### src/rtl/cpu_seq_ctrl.sv
// Multi-cycle sequencer for the 16-bit stack CPU datapath.
// Decodes ir[15:11] and issues strobes, mux selects and memory handshakes.
//   state  | meaning
//   IDLE   | waiting for start, all outputs quiet
//   FETCH  | read instruction at PC, ld_ir when memory answers
//   DECODE | one cycle to route on opcode
//   MEM    | single data access at SP / SP-1 until mem_ready
//   EXEC   | write-back strobes, retire instruction
//   HALT   | parked until reset
module cpu_seq_ctrl #(
  parameter int          CNT_W    = 16,
  parameter logic [4:0]  HALT_OPC = 5'b11111
) (
  input  logic             clock,
  input  logic             reset,
  input  logic             start,
  input  logic [15:0]      ir,
  input  logic             cond_true,
  input  logic             mem_ready,
  output logic             mem_req,
  output logic             mem_we,
  output logic [1:0]       addr_src,
  output logic             data_src,
  output logic             ld_ir,
  output logic             ld_pc,
  output logic             ld_sp,
  output logic             ld_reg,
  output logic             ld_flg,
  output logic [1:0]       pc_src,
  output logic             sp_dec,
  output logic [2:0]       alu_func,
  output logic [3:0]       cond_sel,
  output logic             halted,
  output logic             illegal,
  output logic [CNT_W-1:0] retired
);

  typedef enum logic [2:0] {
    S_IDLE, S_FETCH, S_DECODE, S_MEM, S_EXEC, S_HALT
  } state_t;

  state_t           state_q, state_d;
  logic [CNT_W-1:0] retired_q, retired_d;

  logic [4:0] opc;
  logic is_halt, is_push, is_pop, is_alu, is_jmp, is_call, is_ret;
  logic is_mem, is_write, is_illegal;
  logic unused_ir;

  assign opc       = ir[15:11];
  assign unused_ir = ^ir[6:0];

  // HALT_OPC is checked first so a remapped halt code still wins over any class
  assign is_halt    = (opc == HALT_OPC);
  assign is_push    = !is_halt && (opc == 5'b00000);
  assign is_pop     = !is_halt && (opc == 5'b00001);
  assign is_alu     = !is_halt && (opc[4:3] == 2'b01);
  assign is_jmp     = !is_halt && (opc == 5'b10000);
  assign is_call    = !is_halt && (opc == 5'b10001);
  assign is_ret     = !is_halt && (opc == 5'b10010);
  assign is_mem     = is_push || is_pop || is_alu || is_call || is_ret;
  assign is_write   = is_push || is_call;
  assign is_illegal = !is_halt && !is_mem && !is_jmp;

  always_ff @(posedge clock) begin
    if (reset) begin
      state_q   <= S_IDLE;
      retired_q <= '0;
    end else begin
      state_q   <= state_d;
      retired_q <= retired_d;
    end
  end

  always_comb begin
    state_d   = state_q;
    retired_d = retired_q;
    case (state_q)
      S_IDLE:   if (start) state_d = S_FETCH;
      S_FETCH:  if (mem_ready) state_d = S_DECODE;
      S_DECODE: begin
        if (is_halt)     state_d = S_HALT;
        else if (is_mem) state_d = S_MEM;
        else             state_d = S_EXEC;
      end
      S_MEM:    if (mem_ready) state_d = S_EXEC;
      S_EXEC: begin
        state_d   = S_FETCH;
        retired_d = retired_q + 1'b1;
      end
      S_HALT:   state_d = S_HALT;
      default:  state_d = S_IDLE;
    endcase
  end

  always_comb begin
    mem_req  = 1'b0;
    mem_we   = 1'b0;
    addr_src = 2'd0;
    data_src = 1'b0;
    ld_ir    = 1'b0;
    ld_pc    = 1'b0;
    ld_sp    = 1'b0;
    ld_reg   = 1'b0;
    ld_flg   = 1'b0;
    pc_src   = 2'd0;
    sp_dec   = 1'b0;
    alu_func = 3'd0;
    cond_sel = (state_q == S_IDLE) ? 4'd0 : ir[10:7];
    halted   = 1'b0;
    illegal  = 1'b0;
    case (state_q)
      S_FETCH: begin
        mem_req = 1'b1;
        ld_ir   = mem_ready;
      end
      S_MEM: begin
        mem_req  = 1'b1;
        mem_we   = is_write;
        addr_src = is_write ? 2'd2 : 2'd1;
        data_src = is_call;
      end
      S_EXEC: begin
        ld_pc = 1'b1;
        if (is_push) begin
          ld_sp  = 1'b1;
          sp_dec = 1'b1;
        end
        if (is_pop) begin
          ld_reg = 1'b1;
          ld_sp  = 1'b1;
        end
        if (is_alu) begin
          alu_func = opc[2:0];
          ld_reg   = 1'b1;
          ld_flg   = 1'b1;
        end
        if (is_jmp)  pc_src = cond_true ? 2'd1 : 2'd0;
        if (is_call) begin
          pc_src = 2'd1;
          ld_sp  = 1'b1;
          sp_dec = 1'b1;
        end
        if (is_ret) begin
          pc_src = 2'd2;
          ld_sp  = 1'b1;
        end
        illegal = is_illegal;
      end
      S_HALT:  halted = 1'b1;
      default: ;
    endcase
  end

  assign retired = retired_q;

endmodule

### config.mk
export PLATFORM = asap7
export DESIGN_NAME = cpu_seq_ctrl
export DESIGN_NICKNAME = d
export VERILOG_FILES = /design/src/rtl/cpu_seq_ctrl.sv
export SDC_FILE = /design/constraint.sdc
export NUM_CORES = 1
export LEC_CHECK = 0
export BUFFER_PORTS_ARGS = -buffer_cell BUFx2_ASAP7_75t_R
export CELL_PAD_IN_SITES_DETAIL_PLACEMENT = 0
export CELL_PAD_IN_SITES_GLOBAL_PLACEMENT = 1
export CORE_ASPECT_RATIO = 1.1
export CORE_UTILIZATION = 33
export CORNER = BC
export DETAILED_ROUTE_END_ITERATION = 10
export MAX_ROUTING_LAYER = M5
export PLACE_DENSITY_LB_ADDON = 0.1
export SLEW_MARGIN = 10
export SYNTH_ARGS = -nofsm -noshare
export SYNTH_HDL_FRONTEND = slang
export SYNTH_SLANG_ARGS = --single-unit
### constraint.sdc
# times in ps, capacitances in fF
create_clock -name clock -period 207 [get_ports clock]
set_clock_uncertainty 20 [all_clocks]
set_input_delay 51.75 -clock clock [delete_from_list [all_inputs] [get_ports clock]]
set_output_delay 51.75 -clock clock [all_outputs]
set_load 5 [all_outputs]
==> metrics.txt, run 1 <==
Synthesis Warnings 1; Critical Path Sink Type output port; Syn Std Cell Area 19.9 sq um; first-pass GRT wire length 783 um; largest net degree at the start of global routing 17; worst vdd ir 0.00335 V; Final nets 286; Starting Density 34.6%; failing checks setup timing; core area 57.5 sq um; setup TNS -684 ps; detailed placer's ending HPWL 380 um; Hold Crit Class in -> reg; Die Span Y 10.1 um; total of max-cap violations 0; destination of the worst hold path state_q[0]; worst r2r path cells 7; final core occ 53.5%; register area 5.55 sq um; Max Buffers Root-to-Sink 2; crit path time final 246 ps; CTS tree done; post-route setup slack -39.0 ps; vias in the first global route 1796; die area 95.3 sq um; slowest stage cell on the critical path DFFHQNx2; fillers 327; CTS buffer count 3; DRT iter0 DRCs 47; Total GRT Usage 8.22%; Internal Power 0.000246 W; worst r2r src state_q[1]; Ports 59; Synth Area per Inst 0.114 sq um; top-area cell type share of the netlist area 27.9%; crit-path max FO 7; Fin. Hold Viols 0; cells along the critical path INVx3 > AND3x4 > AND3x4 > AND2x4 > BUFx6f; Post-synth top flop DFFHQNx1; Least-Margin Pin Slew 66.5 ps; # rows 29; most common library cell in the layout ignoring fill and taps BUFx3; switching power total 0.0000947 W; RSZ-0062 raised after global routing true; hold slack 19.6 ps; Post-route DRC 0; Clock Sink Count 19; Worst slew margin 79.2%; Routed Antenna Nets 0; largest cells by area after synthesis DFFHQNx1 (28%), AND3x1 (6.6%), AND2x2 (6.2%); Final setup violation count 23; Syn Inst Count 174; ANT cells 0; Post-Route WL 485 um; Syn Nets 195; htree depth 1; most frequent CP cell AND3x4; Design Area, Final 30.7 sq um; largest area contributor in the netlist DFFHQNx1; Skew-Pair Late Insertion Delay 35 ps; global-route congestion overflow total 0; max frequency 4060 MHz; DRT Pass-1 Iters 2; layout cell share with drive strength beyond 1 55.3%; clk root buf BUFx2; Crit Path Category reg -> out; Critical R2R Capture retired[4]; Flop pwr share 41.7%; Cells on Worst Hold Path 3; Hold Path Origin mem_ready; CP max stage delay 49 ps; IO Port Bufs 51; most frequent cells in the layout BUFx3 (50), BUFx2 (33), INVx1 (23); synth-to-layout area growth 54.7%; Worst-path clk slew 27 ps; Worst R2R Setup Slack -1 ps; area taken by multi-input logic gates 12.5 sq um; GPL Wtd Cong 0.565; synthesized flop and latch total 19; Seq/Total Area, Yosys 27.9%; Routed WL per cell 1.51 um; Distinct cells, synth 28; status finished with violations; placed cell areas 27.5 sq um; Clock power frac 28.9%; Startpoint Class register; Pleak 23.4 nW; Synth async-reset ratio 0%; Comb power frac 29.5%; via count 1863; CP required 135 ps; Die Wd 9.40 um; max-slew violations 0; PwrDens 11100 nW/um^2; fin crit share 119%; arrival time of the worst setup path 174 ps; sw frac 27.8%; drt via density 5.79
-- flip-flops by register name, indices dropped and copies added (netlist names) --
| register | count |
|---|---|
| state_q | 3 |
| retired | 16 |
-- per-stage QoR --
step / std cells / total power [W] / worst slack [ps]
6_report: 322 / 0.000341 / -39.0
5_1_grt: 322 / 0.000351 / -43.3
4_1_cts: 316 / 0.000338 / -39.3
3_5_place_dp: 304 / 0.000227 / -13.2
3_3_place_gp: 304 / 0.000226 / -12.1
2_1_floorplan: 174 / 0.000205 / -13.8
-- synth_stat cells, types with 4 or more instances --
master,count
BUFx2,8
NOR2x1,8
OR5x1,7
XNOR2x2,5
NAND2x1,6
OA211x2,5
AND3x1,15
INVx1,28
OR3x1,9
OA21x2,4
DFFHQNx1,19
AO21x1,5
OAI21x1,10
AND2x2,14
OR4x1,8
-- cell families after synthesis --
group	share of synthesized area [%]
AO/OA/AOI/OAI	16.4
flip-flops	27.9
AND/OR/NAND/NOR	38.7
XOR/XNOR	4.84
buffers and inverters	12.2
-- power by group through the flow --
| stage | clock [W] | sequential, W | combinational, W |
|---|---|---|---|
| finish | 0.0000985 | 0.000142 | 0.000100 |
| CTS | 0.000101 | 0.000142 | 0.0000949 |
| global placement | 0 | 0.000147 | 0.0000787 |
| detailed placement | 0 | 0.000147 | 0.0000794 |
| global route | 0.000104 | 0.000142 | 0.000104 |
| floorplan | 0 | 0.000148 | 0.0000570 |
-- final cells by class --
cell class	instances	share of cell area, %
multi-input cells	114	40.6
inverters	28	4.27
flip-flops and latches	19	18.1
repair buffers	99	30.1
clock buffers	4	1.47
well taps	58	5.50
-- timing repair --
action	4_1_cts	5_1_grt
setup endpoints to repair	22	28
pin swaps	10	13
setup buffers	8	8
gates resized for setup	48	10
hold endpoints to repair	0	0
cloned	0	1
hold buffers	0	0
-- worst max path at each step --
| stage | start | endpoint | cells after the start |
|---|---|---|---|
| after floorplan | state_q[2] | alu_func[0] | 5 |
| after detailed placement | ir[15] | alu_func[0] | 5 |
| final | state_q[2] | alu_func[0] | 5 |
| after CTS | state_q[2] | alu_func[0] | 5 |
| after global placement | state_q[2] | pc_src[0] | 5 |
| after global routing | state_q[2] | alu_func[1] | 5 |
-- per-layer routing --
metal,wire length (um),up-vias,global-route usage [%]
M1,-,777,-
M2,198,963,14.1
M3,231,90,12.2
M4,26,33,1.91
M5,29,0,2.60
M6,0,0,-
M7,0,-,-
-- worst max-delay path, delay by kind of cell, from the launching register on --
kind / cells / cell delay [ps]
buffers and inverters: 2 / 24
flip-flops: 1 / 49
AND/OR/NAND/NOR: 3 / 64
No activity file was read; power rests on OpenSTA's default activity.
==> run 2, diff against run 1 <==
- BUFFER_PORTS_ARGS: -buffer_cell BUFx2_ASAP7_75t_R -> -buffer_cell BUFx4_ASAP7_75t_R
- GPL_ROUTABILITY_DRIVEN: default -> 1
==> run 2 against run 1 <==
Against the previous run:
- the flow still finishes with violations (setup timing)
- global-route usage about the same
- core utilization increased by 2.7 points
- worst setup slack improved by 1.6 ps
- power increased by 0.70%
- flip-flop and latch count unchanged
- via count increased by 0.75%
- cell area increased by 5.1%
- sequential share of layout area decreased by 0.87 points
- critical path depth unchanged
- first-iteration DRC count decreased by 66%
- combinational power about the same
- highest routed layer unchanged
==> metrics.txt, run 2 (synthesis results as in run 1) <==
Cells on Worst Hold Path 2 (-1); switching power total 0.0000950 W (+0.37%); drt via density 5.78 (-0.18%); Worst Path Buf+Inv 2 (unchanged); Worst slew margin 79.5% (+0.23 points); DRT Pass-1 Iters 3 (+1); fin crit share 118% (-0.76 points); detailed placer's ending HPWL 381 um (+0.39%); Pleak 25.8 nW (+10%); slowest stage cell on the critical path DFFHQNx2; most frequent cells in the layout BUFx3 (44), BUFx4 (33), INVx1 (23); Comb power frac 29.9% (+0.4 points); clk root buf BUFx2; # rows 29 (unchanged); Post-Route WL 493 um (+1.6%); # hold bufs at CTS 0 (unchanged); final cell count without fillers 325 (+0.93%); Post-route DRC 0 (unchanged); Final setup violation count 22 (-4.3%); GPL Wtd Cong 0.565 (about the same); Fin. Hold Viols 0 (unchanged); max-slew violations 0 (unchanged); worst vdd ir 0.00298 V (-11%); PwrDens 10600 nW/um^2 (-4.2%); CTS tree done; worst r2r path cells 7 (unchanged); max frequency 4090 MHz (+0.64%); layout cell share with drive strength beyond 1 56.6% (+1.3 points); sw frac 27.7% (-0.091 points); cells along the critical path INVx3 > AND3x4 > AND3x4 > AND2x4 > BUFx6f; Die Wd 9.40 um (unchanged); Clock Sink Count 19 (unchanged); status finished with violations; Placed Cells 306 (+0.66%); CP max stage delay 49 ps (about the same); Die Span Y 10.1 um (unchanged); core area 57.5 sq um (unchanged); CTS buffer count 3 (unchanged); Hold Crit Class in -> reg; Worst-path clk slew 26 ps (about the same); via count 1877 (+0.75%); total of max-cap violations 0 (unchanged); Flop pwr share 41.3% (-0.4 points); Critical Path Sink Type output port; Clock power frac 28.8% (about the same); Routed WL per cell 1.52 um (+0.71%); most common library cell in the layout ignoring fill and taps BUFx3; IO Port Bufs 51 (unchanged); first-pass GRT wire length 781 um (-0.26%); hold slack 14.8 ps (-4.77 ps); htree depth 1 (unchanged); crit path time final 244 ps (-1.58 ps); cell depth of the worst setup path 5 (unchanged); arrival time of the worst setup path 173 ps (-2 ps); ANT cells 0 (unchanged); post-route setup slack -37.5 ps (+1.58 ps); Final nets 289 (+1.0%); Ports 59 (unchanged); Max Buffers Root-to-Sink 2 (unchanged); number of flip-flops under the largest register name 16 (unchanged); critical path's top delay family simple AND/OR/NAND/NOR gates; most frequent CP cell AND3x4; placed cell areas 29.2 sq um (+6.0%); Design Area, Final 32.3 sq um (+5.1%); largest net degree at the start of global routing 19 (+2); crit-path max FO 6 (-1); Starting Density 34.6% (unchanged); Routed Antenna Nets 0 (unchanged); die area 95.3 sq um (unchanged); vias in the first global route 1846 (+2.8%); Skew-Pair Late Insertion Delay 35 ps (about the same); Internal Power 0.000248 W (+0.82%); DRT iter0 DRCs 16 (-66%); Least-Margin Pin Slew 65.7 ps (-0.748 ps); failing checks setup timing; global-route congestion overflow total 0 (unchanged); Worst R2R Setup Slack 3 ps (+4 ps); Crit Path Category reg -> out; Startpoint Class register; synth-to-layout area growth 62.6%; Total GRT Usage 8.18% (-0.036 points); RSZ-0062 raised after global routing true; CP required 135 ps (about the same)
-- run 2: cell types whose count changed in the layout (fill, tap and decap cells not counted), moves of 6 or more --
cell | previous run | this run
BUFx2 | 33 | 4
BUFx3 | 50 | 44
BUFx4 | 0 | 33
BUFx6f | 16 | 22
-- run 2: per-stage QoR --
stage / setup TNS, ps / util (%) / setup slack [ps] / total power [W]
final: -652 / 56.2 / -37.5 / 0.000343
after global routing: -794 / 56.2 / -43.1 / 0.000353
after CTS: -687 / 54.0 / -37.8 / 0.000338
after detailed placement: -182 / 50.7 / -17.5 / 0.000235
after global placement: -166 / 50.7 / -16.3 / 0.000234
after floorplan: -65.0 / - / -13.8 / 0.000205
-- run 2: timing repair --
| item | 4_1_cts | 5_1_grt |
|---|---|---|
| setup endpoints to repair | 22 | 29 |
| hold endpoints to repair | 0 | 0 |
| gates resized for setup | 41 | 10 |
| pin swaps | 11 | 11 |
| cloned | 0 | 1 |
| setup buffers | 4 | 12 |
-- run 2: layer usage --
metal	GRT usage [%]	up-vias	wire, um
M7	-	-	0
M6	-	0	0
M5	1.92	0	26
M4	2.47	33	32
M3	13.2	100	244
M2	12.9	961	189
M1	-	783	-
-- run 2: worst reg2reg max path: stages (launching register included) --
cell      delay [ps]
DFFHQNx1          51
INVx2             15
BUFx6f            17
OR5x1             34
BUFx6f            18
BUFx3             17
NOR3x1            10
OA21x2            17
-- run 2: final timing paths --
check                                 start          end
worst max-delay path             state_q[2]  alu_func[0]
worst min-delay path                  reset   state_q[1]
worst max register to register   state_q[0]  retired[12]
worst min register to register  retired[15]  retired[15]
-- run 2: area by class of cell --
| type | count | area, sq um |
|---|---|---|
| Clock buffer | 4 | 0.452 |
| Multi-Input combinational cell | 114 | 12.6 |
| Timing Repair Buffer | 102 | 10.7 |
| Fill cell | 344 | 25.2 |
| Sequential cell | 19 | 5.55 |
| Inverter | 28 | 1.31 |
| Tap cell | 58 | 1.69 |
-- run 2: power groups by stage --
stage	Clock [W]	Sequential [W]	Combinational (W)
after global placement	0	0.000147	0.0000867
after CTS	0.000101	0.000142	0.0000958
after detailed placement	0	0.000147	0.0000874
after floorplan	0	0.000148	0.0000570
final	0.0000991	0.000142	0.000103
after global routing	0.000104	0.000142	0.000107
==> run 3, diff against run 2 <==
- PLACE_DENSITY: default -> 0.85
- PLACE_DENSITY_LB_ADDON: 0.1 -> default
==> run 3 against run 2 <==
Against the previous run:
- the flow still finishes with violations (setup timing)
- global-route usage shrank 0.075 points
- worst hold slack got worse by 0.46 ps
- critical endpoint is now data_src
- sequential share of layout area shrank 0.46 points
- fmax decreased by 2.9%
- core utilization grew 1.7 points
- critical path depth up 1
- clock power shrank 0.5%
- sequential power barely moved
- cell area increased by 3.0%
- first-iteration DRC count down 69%
- combinational power about the same
==> metrics.txt, run 3 (synthesis results as in run 1) <==
Pleak 27.1 nW (+5.1%); Critical Path Sink Type output port; Hold Crit Class in -> reg; RSZ-0062 raised after global routing true; most frequent cells in the layout BUFx3 (45), BUFx4 (29), BUFx6f (29); Worst R2R Setup Slack 4 ps (+2 ps); Post-route DRC 0 (unchanged); area taken by multi-input logic gates 13.0 sq um (+3.6%); fillers 304 (-12%); CTS tree done; Design Area, Final 33.3 sq um (+3.0%); CTS buffer count 3 (unchanged); Max Buffers Root-to-Sink 2 (unchanged); Placed Cells 308 (+0.65%); IO Port Bufs 51 (unchanged); setup TNS -743 ps (-91.2 ps); # hold bufs at CTS 0 (unchanged); CP max stage delay 49 ps (about the same); Routed WL per cell 1.45 um (-4.4%); final cell count without fillers 327 (+0.62%); drt via density 5.69 (-1.6%); number of flip-flops under the largest register name 16 (unchanged); Clock Sink Count 19 (unchanged); Worst Path Buf+Inv 4 (+2); DRT Pass-1 Iters 2 (-1); Worst slew margin 79.3% (-0.15 points); global-route congestion overflow total 0 (unchanged); worst r2r src state_q[0]; wl on M2 169 um (-11%); hold slack 14.3 ps (-0.457 ps); crit-path max FO 3 (-3); Worst-path clk slew 26 ps (about the same); Skew-Pair Late Insertion Delay 35 ps (about the same); Hold Path Origin reset; PwrDens 10400 nW/um^2 (-2.4%); ANT cells 0 (unchanged); placed cell areas 29.4 sq um (+0.80%); vias in the first global route 1794 (-2.8%); crit path time final 252 ps (+7.37 ps); Die Span Y 10.1 um (unchanged); Final setup violation count 22 (unchanged); die area 95.3 sq um (unchanged); max frequency 3970 MHz (-2.9%); Cells on Worst Hold Path 2 (unchanged); core area 57.5 sq um (unchanged); clk root buf BUFx2; slowest stage cell on the critical path DFFHQNx2; Least-Margin Pin Slew 66.2 ps (+0.472 ps); worst vdd ir 0.00233 V (-22%); Ports 59 (unchanged); htree depth 1 (unchanged); total of max-cap violations 0 (unchanged); most common library cell in the layout ignoring fill and taps BUFx3; DRT iter0 DRCs 5 (-11); Final nets 291 (+0.69%); Fin. Hold Viols 0 (unchanged); largest net degree at the start of global routing 14 (-5); synth-to-layout area growth 67.5%; top routing layer in use M5; destination of the worst hold path state_q[1]; worst r2r path cells 7 (unchanged); Starting Density 34.6% (unchanged); WL M4 41 um (+28%); failing checks setup timing; status finished with violations; # rows 29 (unchanged); cells along the critical path INVx3 > BUFx6f > OR3x1 > INVx1 > AND5x1 > BUFx6f; arrival time of the worst setup path 180 ps (+7 ps); Post-Route WL 474 um (-3.9%); GPL Wtd Cong 0.596 (+5.6%); Critical R2R Capture retired[7]; critical path's top delay family simple AND/OR/NAND/NOR gates; Die Wd 9.40 um (unchanged); CP required 135 ps (about the same); Crit Path Category reg -> out; Total GRT Usage 8.11% (-0.075 points); post-route setup slack -44.8 ps (-7.37 ps); detailed placer's ending HPWL 365 um (-4.3%); M3 WL post-DR 240 um (-1.6%); first-pass GRT wire length 775 um (-0.77%); register area 5.57 sq um (+0.26%); Routed Antenna Nets 0 (unchanged); fin crit share 122% (+3.6 points); most frequent CP cell BUFx6f; layout cell share with drive strength beyond 1 57.6% (+1.1 points); Startpoint Class register; via count 1859 (-0.96%); max-slew violations 0 (unchanged)
-- run 3: cell types whose count changed in the layout (fill, tap and decap cells not counted), moves of 2 or more --
cell / delta
INVx2: -2
BUFx4: -4
AND3x4: +2
BUFx6f: +7
-- run 3: repair_timing --
item	in CTS	in global routing
pin swaps	12	8
setup buffers	5	8
gates resized for setup	55	13
cloned	2	0
endpoints found under the setup margin	23	25
-- run 3: worst max-delay path by stage --
| stage | start | endpoint | slack (ps) | cells past startpoint |
|---|---|---|---|---|
| after floorplan | state_q[2] | alu_func[0] | -14 | 5 |
| after global placement | ir[14] | addr_src[1] | -18 | 5 |
| after detailed placement | ir[14] | addr_src[1] | -18 | 5 |
| after CTS | state_q[2] | cond_sel[3] | -46 | 6 |
| after global routing | state_q[2] | data_src | -51 | 6 |
| final | state_q[2] | data_src | -45 | 6 |
-- run 3: stage by stage --
step | setup WS [ps] | total power [W] | util, %
2_1_floorplan | -13.8 | 0.000205 | -
3_3_place_gp | -17.7 | 0.000236 | 51.1
3_5_place_dp | -18.4 | 0.000237 | 51.1
4_1_cts | -46.2 | 0.000339 | 55.7
5_1_grt | -50.9 | 0.000353 | 57.9
6_report | -44.8 | 0.000345 | 57.9
-- run 3: final cells by class --
type	count	share of cell area (%)
timing repair buffer	104	33.8
clock buffer	4	1.36
sequential	19	16.7
multi-input combinational	114	39.1
inverter	28	3.94
tap	58	5.08
-- run 3: routing by layer --
layer / GRT usage [%] / up-vias
M4: 2.73 / 29
M6: - / 0
M2: 12.2 / 968
M3: 12.9 / 75
M5: 2.37 / 0
M1: - / 787
M7: - / -
-- run 3: power breakdown --
group          switching [W]  internal, W  leakage, nW
registers         0.00000187     0.000140         3.22
logic              0.0000472    0.0000576         23.5
clock network      0.0000463    0.0000523        0.359
